`config.mk`:
```
export PLATFORM = ihp-sg13g2
export DESIGN_NAME = pipeline_ctrl
export DESIGN_NICKNAME = d
export VERILOG_FILES = /design/src/rtl/pipeline_ctrl.sv
export SDC_FILE = /design/constraint.sdc
export NUM_CORES = 1
export LEC_CHECK = 0
export BUFFER_PORTS_ARGS = -buffer_cell sg13g2_buf_1
export CORE_UTILIZATION = 25
export CTS_CLUSTER_DIAMETER = 200
export DETAILED_ROUTE_END_ITERATION = 16
export GPL_TIMING_DRIVEN = 0
export HOLD_SLACK_MARGIN = 0.15
export SYNTH_ARGS = -nofsm -noshare
export SYNTH_HDL_FRONTEND = slang
export SYNTH_SLANG_ARGS = --single-unit
export TNS_END_PERCENT = 30
```
`constraint.sdc`:
```
create_clock -name CLK -period 1.4 [get_ports CLK]
set_clock_uncertainty 0.15 [all_clocks]
set_input_delay 0.07 -clock CLK [delete_from_list [all_inputs] [get_ports CLK]]
set_output_delay 0.07 -clock CLK [all_outputs]
set_load 0.02 [all_outputs]
```
`src/rtl/pipeline_ctrl.sv`:
```
// Pipeline hazard/stall controller for a 5-stage in-order core.
// Freezes the whole pipe while instruction or data memory is busy,
// inserts a bubble on load-use hazards, flushes younger stages on a
// taken branch, and parks the core in a sticky HALTED state.
module pipeline_ctrl #(
  parameter int CNT_W = 16
) (
  input  logic             CLK,
  input  logic             RST,
  input  logic             ihit,
  input  logic             dhit,
  input  logic             mem_dREN,
  input  logic             mem_dWEN,
  input  logic             ex_MemToReg,
  input  logic [4:0]       ex_rt,
  input  logic [4:0]       id_rs,
  input  logic [4:0]       id_rt,
  input  logic             branch_taken,
  input  logic             wb_Halt,
  output logic             pc_en,
  output logic             ifid_writeEN,
  output logic             idex_writeEN,
  output logic             exmem_writeEN,
  output logic             memwb_writeEN,
  output logic             ifid_flush,
  output logic             idex_flush,
  output logic             exmem_flush,
  output logic             memwb_flush,
  output logic             halt,
  output logic [1:0]       state,
  output logic [CNT_W-1:0] stall_count
);

  typedef enum logic [1:0] {
    RUN    = 2'd0,
    IWAIT  = 2'd1,
    DWAIT  = 2'd2,
    HALTED = 2'd3
  } state_t;

  state_t cur_state, nxt_state;
  logic   ihit_pend;

  logic dreq, dmem_ok, imem_ok, adv, lu, stall_evt;

  // Memory handshake and hazard qualifiers; dhit only matters when a data access is pending.
  always_comb begin
    dreq    = mem_dREN | mem_dWEN;
    dmem_ok = !dreq | dhit;
    imem_ok = ihit | ihit_pend;
    adv     = imem_ok & dmem_ok & (cur_state != HALTED);
    lu      = ex_MemToReg & (ex_rt != 5'd0) & ((ex_rt == id_rs) | (ex_rt == id_rt));
    // A halting cycle is not a stall: the core is stopping, not waiting.
    stall_evt = !RST && !wb_Halt && (cur_state != HALTED) && (!adv || (lu && !branch_taken));
  end

  // State register plus the sticky fetch-complete flag.
  // NOTE: sequential state uses non-blocking (<=) so every flop samples pre-edge values.
  always_ff @(posedge CLK) begin
    if (RST) begin
      cur_state <= RUN;
      ihit_pend <= 1'b0;
    end else begin
      cur_state <= nxt_state;
      // Remember a fetch that completed while the pipe was frozen so it is
      // not lost while the data side is still waiting.
      if (adv)       ihit_pend <= 1'b0;
      else if (ihit) ihit_pend <= 1'b1;
    end
  end

  // Next-state logic: halt is sticky; otherwise track which memory is holding us up.
  always_comb begin
    nxt_state = cur_state;
    if (cur_state == HALTED) begin
      nxt_state = HALTED;
    end else if (wb_Halt) begin
      nxt_state = HALTED;
    end else if (adv) begin
      nxt_state = RUN;
    end else if (dreq && !dhit && (cur_state == RUN || cur_state == IWAIT)) begin
      nxt_state = DWAIT;
    end else if (dmem_ok && !imem_ok && (cur_state == DWAIT || cur_state == RUN)) begin
      nxt_state = IWAIT;
    end
  end

  // Latch enables and flushes, in priority order reset > halt > freeze > branch > load-use.
  always_comb begin
    // NOTE: every output gets a default first so no path can infer a latch.
    pc_en         = 1'b0;
    ifid_writeEN  = 1'b0;
    idex_writeEN  = 1'b0;
    exmem_writeEN = 1'b0;
    memwb_writeEN = 1'b0;
    ifid_flush    = 1'b0;
    idex_flush    = 1'b0;
    exmem_flush   = 1'b0;
    memwb_flush   = 1'b0;
    halt          = 1'b0;
    if (RST) begin
      halt = 1'b0;
    end else if (cur_state == HALTED || wb_Halt) begin
      halt = 1'b1;
    end else if (!adv) begin
      halt = 1'b0;
    end else if (branch_taken) begin
      // Squash the three younger instructions; the one retiring in WB stays.
      pc_en         = 1'b1;
      ifid_writeEN  = 1'b1;
      idex_writeEN  = 1'b1;
      exmem_writeEN = 1'b1;
      memwb_writeEN = 1'b1;
      ifid_flush    = 1'b1;
      idex_flush    = 1'b1;
      exmem_flush   = 1'b1;
    end else if (lu) begin
      // Hold PC and IF/ID, push a bubble into ID/EX, let the load move on.
      idex_writeEN  = 1'b1;
      idex_flush    = 1'b1;
      exmem_writeEN = 1'b1;
      memwb_writeEN = 1'b1;
    end else begin
      pc_en         = 1'b1;
      ifid_writeEN  = 1'b1;
      idex_writeEN  = 1'b1;
      exmem_writeEN = 1'b1;
      memwb_writeEN = 1'b1;
    end
  end

  // Saturating stall-cycle performance counter.
  always_ff @(posedge CLK) begin
    if (RST) begin
      stall_count <= '0;
    end else if (stall_evt && (stall_count != {CNT_W{1'b1}})) begin
      stall_count <= stall_count + CNT_W'(1);
    end
  end

  assign state = cur_state;

endmodule

```
* Word-level counts from Yosys, hierarchy flattened *
Cells that the tools add are included.

storage, ports and cells
  logic and storage cells = 67
  input bits = 24
  register bits after elaboration = 19
  output and inout port bits = 28

operators by class
  $add $sub $neg = 1
  reductions and logical operators = 24
  bitwise logic cells = 8
  multiplexer cells = 24
  equal/unequal tests = 7

operators with widths
  cell                                                             number
  1-bit 2-to-1 mux                                                 19
  16-bit by 1-bit adder with 16-bit output, second input constant  1
  16-bit inequality test, second input constant                    1
  5-bit == test                                                    2
  2-bit 2-to-1 mux                                                 5
  5-bit nonzero test                                               2
  1-bit logical AND                                                9
  1-bit zero test                                                  7
  1-bit AND                                                        4
  2-bit == test, second input constant                             2
  1-bit logical OR                                                 4
  1-bit bitwise OR                                                 4
  2-bit by 1-bit == test with 1-bit output, second input constant  1
  2-bit zero test                                                  1
  2-bit inequality test, second input constant                     1
  2-bit OR reduction                                               1

* Depth between registers and ports, before layout *
Gate-level depths: netlist of the first run.

  depth after elaboration = 10
  gate-level depth with buffers = 7

* Worst setup path after synthesis of the first run *
OpenSTA, ideal clock, no wires.

  path type = reg-to-reg
  start = reg cur_state[0], in the netlist state[0]
  end = reg stall_count[7]
  data arrival time = 1.184 ns
  setup time = 0.118 ns
  slack = -0.052 ns
  stages on the path, launching flop included = 8
  buffers on the path = 1
  required time = 1.132 ns
  cell sequence = dfrbpq_1 > a21oi_2 > nand2b_2 > or4_1 > o21ai_1 > buf_4 > nand4_1 > mux2_1

between the ends
  word-level cells in the longest chain between the ends = 6
  elaborated cells on any way between the ends = 7
  classes of those cells = eq/ne: 1; bitwise: 1; reduce/logical: 5

ends and longest elaborated chain
  what                       RTL line  text
  start, declared            41        state_t cur_state, nxt_state;
  start signal, assigned     64        cur_state <= nxt_state;
  2-bit inequality test (*)  51, 54
  1-bit AND                  51        adv = imem_ok & dmem_ok & (cur_state != HALTED);
  1-bit zero test            54        stall_evt = !RST && !wb_Halt && (cur_state != HALTED) && (!adv || (lu && !branch_taken));
  1-bit logical OR           54
  1-bit logical AND (*)      54
  1-bit logical AND (*)      136       end else if (stall_evt && (stall_count != {CNT_W{1'b1}})) begin
  end signal, assigned       137       stall_count <= stall_count + CNT_W'(1);
  end, declared              31        output logic [CNT_W-1:0] stall_count

Every way passes the cells marked *; elsewhere a longest branch is shown, timed or not.
A chain may end at the register's enable or synchronous reset.

* Worst setup path after layout of the first run *
  start = reg stall_count[8]
  end = reg stall_count[0]

between the ends
  word-level cells in the longest chain between the ends = 2

ends and longest elaborated chain
  what                    RTL line
  16-bit inequality test  136
  1-bit logical AND       136

No other way between the ends.

==> results_dict.tcl, run 1 <==
set metrics [dict create \
    synth_flop_cell "dfrbpq_1" \
    status "complete, but fails checks" \
    rr_worst_depth 10 \
    finish.net_count 287 \
    crit_path_max_fanout 8 \
    nFillCells 586 \
    register_area_um2 954 \
    synth-xor-area-share 0.0702 \
    nWellTaps 0 \
    setup_viol_count_final 10 \
    fin_cells 264 \
    overflow 0 \
    numCtsBuffers 5 \
    start_kind "register" \
    place_worst_setup_slack_ns -0.320 \
    final.setup.worst_slack_ns -0.0526 \
    cp_slowest_cell "dfrbpq_2" \
    critical-path-max-stage-delay_ns 0.19 \
    worstHoldStart "stall_count[2]" \
    synth_area_per_cell_um2 15.0 \
    slew_violations 0 \
    hold_path_depth 1 \
    violations "setup timing" \
    drt_iter0_drc 33 \
    wl_um 5470 \
    crit_path_cell_trace "nand4_1, buf_2, nor4_2, or3_2, o21ai_1, buf_1, buf_2, buf_8, xnor2_1, nor2_1" \
    grt.total_usage 0.0445 \
    die_h_um 130 \
    synth.top_cell.area_share 0.409 \
    antenna_found_initial 0 \
    muxShareOfSynthArea 0.0399 \
    wirelength_metal2_um 3290 \
    area_delta_synth_final_pct 46.3 \
    portBuffers 49 \
    wire_per_inst_um 20.7 \
    timing.rr.start "stall_count[8]" \
    hold_end "stall_count[2]" \
    syn_area_mm2 0.00228 \
    tightest_slew_ns 0.257 \
    grt_max_degree 9 \
    crit_type "register to register" \
    drt_first_pass_iters 4 \
    dpl.hpwl_um 4190 \
    leakagePower_nw 340 \
    power_density_mw_per_mm2 357 \
    ys_ff_latch 19 \
    max-clock-path-buffers 2 \
    total_power_mw 1.19 \
    peakVddDrop_uv 2910 \
    ctsRootBufferMaster "buf_4" \
    core_mm2 0.00862 \
    cp_common_cell "buf_2" \
    synth_comb_area_leader "simple AND/OR/NAND/NOR gates" \
    dp_cells 223 \
    layout-drive-gt1-share 0.148 \
    drv_cap 0 \
    synth_common_cells "19 x dfrbpq_1, 16 x nor2_1, 13 x inv_1" \
    worst-path-buf-inv 4 \
    num_rows 24 \
    rsz0062_at_grt "true" \
    start_util 0.264 \
    drc 0 \
    fp.dieArea_mm2 0.0170 \
    yosysMostFrequentCell "dfrbpq_1" \
    max_slew_margin 0.898 \
    grt_pass1_wl_um 8560 \
    cts_sinks 19 \
    fp.dieW_um 130 \
    tns_ns -0.252 \
    holdWs_ns 0.159 \
    hp-class "register to register" \
    path_delay_family "simple AND/OR/NAND/NOR gates" \
    grt_pass1_vias 1334 \
    synth_top_area_cell "dfrbpq_1" \
    antenna_left 0 \
    io_pins 52 \
    max_freq_ghz 0.688 \
    regToRegEndpoint "stall_count[0]" \
    wl_metal3_um 2130 \
    route.vias.total 1307 \
    ys_seq_area_frac 0.409 \
    clk_pin_slew_ns 0.04 \
    clk_latency_ns 0.19 \
    fin_crit_sh 1.04 \
    syn_inst 152 \
    hold_violations 0 \
    wl_metal4_um 58 \
    multiInputGateArea_mm2 0.00118 \
    yosys_warnings 1 \
    cp.required_ns 1.31 \
    cp.arrival_ns 1.36 \
    min_period_ns 1.45 \
    diodes 0 \
    synth-compound-area-share 0.136 \
    cts_tree "done" \
    synth_area_leaders "dfrbpq_1 41%, xor2_1 6.4%, nor2_1 5.1%" \
    h-tree-depth 2 \
    yosys.cell_types.count 34 \
    yosys.area_share.simple 0.261 \
    drv_fanout 0 \
    gp_congestion 0.507 \
    r2r_setup_slack_ns -0.05 \
    critPathCaptureType "register" \
    viasPerCell 4.95 \
]
==> worst max-delay path by stage <==
| stage | end | slack, ns | start | depth (start not counted) |
|---|---|---|---|---|
| floorplan | stall_count[7] | -0.03 | state[1] | 7 |
| global placement | stall_count[7] | -0.16 | state[1] | 7 |
| detailed placement | stall_count[7] | -0.32 | state[1] | 8 |
| CTS | stall_count[7] | -0.04 | state[0] | 8 |
| global route | stall_count[0] | -0.15 | stall_count[8] | 10 |
| finish | stall_count[0] | -0.05 | stall_count[8] | 10 |
==> sequential cells by signal, summed over array words and instances (netlist names) <==
name	cells
ihit_pend	1
stall_count	16
state	2
==> placed cells by master, fill, tap and decap left out, types with 8 or more instances in the layout <==
master,n
a21o_1,8
a21oi_1,10
buf_1,76
dfrbpq_2,13
dlygate4sd3_1,11
inv_1,13
nand3_1,9
nor2_1,14
tiehi,19
xor2_1,10
==> per-stage QoR <==
| step | area [µm²] | util |
|---|---|---|
| global placement | 2770 | 0.321 |
| detailed placement | 2790 | 0.324 |
| global route | 3330 | 0.386 |
| finish | 3330 | 0.386 |
| CTS | 3270 | 0.379 |
| floorplan | 2410 | - |
==> timing repair <==
action / CTS / global route
pin swaps: 10 / 10
hold endpoints to repair: 11 / 0
endpoints found under the setup margin: 13 / 20
setup buffers: 18 / 7
resized for setup: 20 / 8
hold buffers: 11 / 0
==> report_power, final <==
part / internal (mW) / total, mW / switching (mW)
clock: 0.149 / 0.276 / 0.127
combinational: 0.0783 / 0.157 / 0.0787
sequential: 0.748 / 0.754 / 0.00646
total: 0.975 / 1.19 / 0.212
==> metal layers <==
metal   vias to the layer above  part of all wire  track usage
Metal5                        -                 0            0
Metal2                      554              0.60        0.121
Metal1                      739                 -            -
Metal3                       14              0.39       0.0646
Metal4                        0             0.011            0
==> cell families after synthesis <==
kind of cell / Yosys count
DFF: 19
muxes: 5
other: 2
and+or+nand+nor: 63
xor gates and xnor gates: 11
buffers and inverters: 23
AOI/OAI and AO/OA: 29
==> area by class of cell <==
type                    count  share of cell area
multi-input cells         108               0.354
flip-flops and latches     19               0.287
repair buffers             86               0.234
tie cells                  20              0.0436
plain buffers              10              0.0316
clock buffers               7              0.0262
inverters                  13              0.0218
clock inverters             1             0.00163
Power figures use the tool's default switching activity.
==> run 2: changes to the inputs <==
Settings changed: CORE_UTILIZATION 25 to 30.
==> run 2 against run 1 <==
Compared with the run above:
- the run still ends with setup timing unresolved
- power rose by 1.3%
- cell count fell by 0.76%
- routed wire length rose by 1.0%
- worst hold slack got worse by 0.013 ns
- sequential power barely moved
- sequential share of layout area barely moved
- non-clock buffer count fell by 2
- register-to-register slack barely moved
- first-iteration DRC count rose by 45%
- global-route usage rose by 0.97 points
- largest power group unchanged
==> results_dict.tcl, run 2 (same netlist as run 1, synthesis figures left out) <==
set metrics [dict create \
    max-clock-path-buffers 2 \
    start_kind "register" \
    grt.total_usage 0.0542 \
    ctsRootBufferMaster "buf_4" \
    die_h_um 122 \
    timing.rr.start "stall_count[7]" \
    status "complete, but fails checks" \
    holdWs_ns 0.146 \
    crit_path_cell_trace "nand4_1, buf_2, nor4_2, or3_2, o21ai_1, buf_1, buf_2, buf_8, xnor2_1, nor2_1" \
    power_density_mw_per_mm2 360 \
    max_slew_margin 0.912 \
    diodes 0 \
    worstHoldStart "RST" \
    slew_violations 0 \
    cts_tree "done" \
    hp-class "primary input to register" \
    drv_fanout 0 \
    dpl.hpwl_um 4050 \
    drt_iter0_drc 48 \
    largest_reg_flops 16 \
    hold_path_depth 4 \
    nWellTaps 0 \
    drv_cap 0 \
    tns_ns -0.228 \
    fp.dieW_um 122 \
    clk_pin_slew_ns 0.05 \
    regMostFlops "stall_count" \
    drt_first_pass_iters 4 \
    hold_end "stall_count[4]" \
    cp_slowest_cell "dfrbpq_2" \
    regToRegEndpoint "stall_count[0]" \
    overflow 0 \
    cp_common_cell "buf_2" \
    layout_commonest_cell "buf_1" \
    most-common-layout-cells "72 x buf_1, 19 x tiehi, 14 x nor2_1, 14 x inv_1, 14 x dfrbpq_2" \
    rr_worst_depth 10 \
    dp_cells 223 \
    switching_share 0.186 \
    grt_pass1_wl_um 8790 \
    power.net_switching_uw 223 \
    cts_sinks 19 \
    area_delta_synth_final_pct 46.8 \
    min_period_ns 1.44 \
    hold_violations 0 \
    h-tree-depth 2 \
    cp.arrival_ns 1.37 \
    antenna_found_initial 0 \
    cp-startpoint "stall_count[7]" \
    core_mm2 0.00719 \
    wire_per_inst_um 21.1 \
    violations "setup timing" \
    wl_um 5530 \
    internal_power_uw 979 \
    peakVddDrop_uv 4920 \
    cp.required_ns 1.32 \
    grt_pass1_vias 1372 \
    antenna_left 0 \
    critPathCaptureType "register" \
    rsz0062_at_grt "true" \
    numCtsBuffers 5 \
    layout-drive-gt1-share 0.153 \
    power_frac_comb 0.135 \
    crit_path_max_fanout 8 \
    fin_cells 262 \
    leakagePower_nw 255 \
    io_pins 52 \
    drc 0 \
    finish.net_count 285 \
    num_rows 22 \
    tightest_slew_ns 0.219 \
    max_freq_ghz 0.693 \
    power_frac_clock 0.240 \
    portBuffers 49 \
    crit_type "register to register" \
    gp_congestion 0.465 \
    final.setup.worst_slack_ns -0.0435 \
    grt_max_degree 9 \
    start_util 0.317 \
    fp.dieArea_mm2 0.0149 \
    critical-path-max-stage-delay_ns 0.20 \
    r2r_setup_slack_ns -0.04 \
    viasPerCell 5.06 \
    fin_crit_sh 1.03 \
    route.vias.total 1326 \
    power_frac_seq 0.625 \
    clk_latency_ns 0.19 \
    setup_viol_count_final 12 \
]
==> run 2: metal layers <==
| layer | GRT usage | wire (µm) | vias up | part of all wire |
|---|---|---|---|---|
| Metal4 | 0 | 131 | 0 | 0.024 |
| Metal5 | 0 | 0 | - | 0 |
| Metal2 | 0.150 | 3130 | 576 | 0.57 |
| Metal1 | - | - | 731 | - |
| Metal3 | 0.0756 | 2270 | 19 | 0.41 |
==> run 2: area by class of cell <==
| type | instances | area, µm² |
|---|---|---|
| Clock inverter | 1 | 5.44 |
| Inverter | 13 | 70.8 |
| Multi-Input combinational cell | 108 | 1180 |
| Buffer | 10 | 105 |
| Clock buffer | 7 | 87.1 |
| Tie cell | 20 | 145 |
| Timing Repair Buffer | 84 | 789 |
| Sequential cell | 19 | 956 |
| Fill cell | 456 | 3840 |
==> run 2: through the flow <==
stage / power, mW / util / setup WS, ns / cell area [µm²]
finish: 1.20 / 0.465 / -0.0435 / 3340
global route: 1.26 / 0.465 / -0.150 / 3340
CTS: 1.20 / 0.456 / -0.0451 / 3280
detailed placement: 0.881 / 0.389 / -0.360 / 2790
global placement: 0.876 / 0.385 / -0.158 / 2770
floorplan: 0.835 / - / -0.0295 / 2410
==> run 2: how the worst max path moves through the flow <==
stage	endpoint	slack, ns	cells past startpoint
2_1_floorplan	stall_count[7]	-0.03	7
3_3_place_gp	stall_count[7]	-0.16	7
3_5_place_dp	stall_count[7]	-0.36	8
4_1_cts	stall_count[1]	-0.05	10
5_1_grt	stall_count[0]	-0.15	10
6_report	stall_count[0]	-0.04	10
==> run 2: critical path, delay by kind of cell, from the launching register on <==
kind | cells | cell delay, ns
and+or+nand+nor | 4 | 0.46
AOI/OAI and AO/OA | 1 | 0.07
xor gates and xnor gates | 1 | 0.09
DFF | 1 | 0.20
buffers and inverters | 4 | 0.36
==> run 2: power by group through the flow <==
stage / Combinational (mW) / Sequential, mW / Clock [mW]
after CTS: 0.155 / 0.751 / 0.295
final: 0.162 / 0.752 / 0.289
after global placement: 0.115 / 0.761 / 0
after floorplan: 0.0709 / 0.764 / 0
after detailed placement: 0.120 / 0.761 / 0
after global routing: 0.180 / 0.751 / 0.324
==> run 2: timing repair <==
| item | CTS | global route |
|---|---|---|
| hold endpoints to repair | 11 | 0 |
| setup endpoints to repair | 14 | 19 |
| setup buffers | 17 | 2 |
| hold buffers | 12 | 0 |
| pin swaps | 14 | 6 |
| resized for setup | 19 | 9 |
==> run 3: changes to the inputs <==
Settings changed: CELL_PAD_IN_SITES_DETAIL_PLACEMENT set to 1, CELL_PAD_IN_SITES_GLOBAL_PLACEMENT set to 2, CORE_UTILIZATION 30 to 28, PLACE_DENSITY_LB_ADDON set to 0.1.
==> run 3 against run 2 <==
Compared with the run above:
- cell count is 6.5% higher
- count of clock-buffer cells in the layout unchanged
- sequential share of layout area down 1.6 points
- sequential power hardly changed
- cell area rose by 5.8%
- die area is 5.1% higher
- the flow still finishes with violations (setup timing)
- maximum frequency is 1.8% lower
- first-iteration DRC count rose by 110%
- register-to-register slack got worse by 0.03 ns
- largest cell class unchanged
- setup slack worse by 0.027 ns
- power grew 2.6%
==> results_dict.tcl, run 3 (same netlist as run 1, synthesis figures left out) <==
set metrics [dict create \
    status "complete, but fails checks" \
    violations "setup timing" \
    holdWs_ns 0.176 \
    antenna_found_initial 0 \
    grt_max_degree 9 \
    numCtsBuffers 5 \
    overflow 0 \
    drt_iter0_drc 101 \
    crit_path_max_fanout 8 \
    nFillCells 594 \
    rsz0062_at_grt "true" \
    tightest_slew_ns 0.256 \
    area_delta_synth_final_pct 55.3 \
    grt.total_usage 0.0602 \
    max-clock-path-buffers 2 \
    start_kind "register" \
    wire_per_inst_um 24.2 \
    power_frac_comb 0.148 \
    max_slew_margin 0.898 \
    dp_cells 223 \
    grt_pass1_vias 1488 \
    num_rows 23 \
    setup_viol_count_final 14 \
    peakVddDrop_uv 2870 \
    power.net_switching_uw 246 \
    diodes 0 \
    r2r_setup_slack_ns -0.07 \
    die_h_um 125 \
    most-common-layout-cells "82 x buf_1, 19 x tiehi, 14 x inv_1, 14 x dfrbpq_2, 13 x buf_2" \
    min_period_ns 1.47 \
    fp.dieArea_mm2 0.0157 \
    ctsRootBufferMaster "buf_4" \
    power_frac_clock 0.243 \
    portBuffers 49 \
    h-tree-depth 2 \
    route.vias.total 1392 \
    hp-class "primary input to register" \
    finish.net_count 302 \
    largest_reg_flops 16 \
    grt_pass1_wl_um 10300 \
    nWellTaps 0 \
    drv_fanout 0 \
    start_util 0.292 \
    total_power_mw 1.23 \
    cp.required_ns 1.33 \
    slew_violations 0 \
    fin_crit_sh 1.05 \
    core_mm2 0.00780 \
    power_density_mw_per_mm2 349 \
    cts_tree "done" \
    power_frac_seq 0.609 \
    switching_share 0.199 \
    leakagePower_nw 257 \
    crit_type "register to register" \
    layout-drive-gt1-share 0.186 \
    multiInputGateArea_mm2 0.00120 \
    fin_cells 279 \
    max_freq_ghz 0.680 \
    register_area_um2 956 \
    io_pins 52 \
    drc 0 \
    regMostFlops "stall_count" \
    final.setup.worst_slack_ns -0.0705 \
    viasPerCell 4.99 \
    finalCoreUtilization 0.453 \
    fp.dieW_um 125 \
    internal_power_uw 988 \
    dpl.hpwl_um 4890 \
    gp_congestion 0.466 \
    critPathCaptureType "register" \
    drt_first_pass_iters 4 \
    layout_commonest_cell "buf_1" \
    drv_cap 0 \
    clk_pin_slew_ns 0.05 \
    wl_um 6760 \
    antenna_left 0 \
    cts_sinks 19 \
    hold_violations 0 \
    cp.arrival_ns 1.40 \
    clk_latency_ns 0.19 \
]
run 3: cell types whose count changed in the layout (fill, tap and decap cells not counted), sizes merged:
cell	change
buf	+18
dlygate4sd3	-1
run 3: critical path, cell delays in order, from the launching register on:
cell and delay, ns:
dfrbpq_2 0.20, a21oi_2 0.09, nand2b_2 0.06, or4_1 0.20, o21ai_1 0.13, buf_4 0.15
buf_16 0.08, nand4_1 0.13, mux2_1 0.16
run 3: cell type report:
type | count | share of cell area
timing repair buffer | 101 | 0.268
clock buffer | 7 | 0.0246
tie | 20 | 0.0411
multi-input combinational | 108 | 0.340
clock inverter | 1 | 0.00154
inverter | 13 | 0.0200
buffer | 10 | 0.0344
sequential | 19 | 0.271
run 3: repair_timing:
item | in CTS | in global routing
hold buffers | 11 | 0
setup buffers | 28 | 10
hold endpoints to repair | 11 | 0
resized for setup | 20 | 22
pin swaps | 9 | 14
endpoints found under the setup margin | 16 | 24
run 3: power groups by stage:
stage	logic (mW)	clock network, mW	registers (mW)
4_1_cts	0.166	0.307	0.751
5_1_grt	0.200	0.329	0.751
2_1_floorplan	0.0709	0	0.764
3_3_place_gp	0.118	0	0.761
3_5_place_dp	0.126	0	0.762
6_report	0.183	0.299	0.751
run 3: worst paths after layout:
| kind | start | endpoint | cells past startpoint |
|---|---|---|---|
| max | state[1] | stall_count[7] | 8 |
| min | RST | stall_count[4] | 4 |
| max reg2reg | state[1] | stall_count[7] | 8 |
| min reg2reg | stall_count[15] | stall_count[15] | 2 |
run 3: metal layers:
metal	vias to the layer above	routed length (µm)	track usage
Metal5	-	0	0
Metal3	14	2380	0.0788
Metal4	0	83	0
Metal1	766	-	-
Metal2	612	4300	0.175
run 3: per-stage QoR:
stage | TNS [ns] | setup WS (ns) | cell area [µm²]
final | -0.592 | -0.0705 | 3530
after global routing | -2.11 | -0.169 | 3530
after CTS | -0.651 | -0.104 | 3360
after detailed placement | -3.73 | -0.422 | 2790
after global placement | -1.81 | -0.184 | 2770
after floorplan | -0.0295 | -0.0295 | 2410
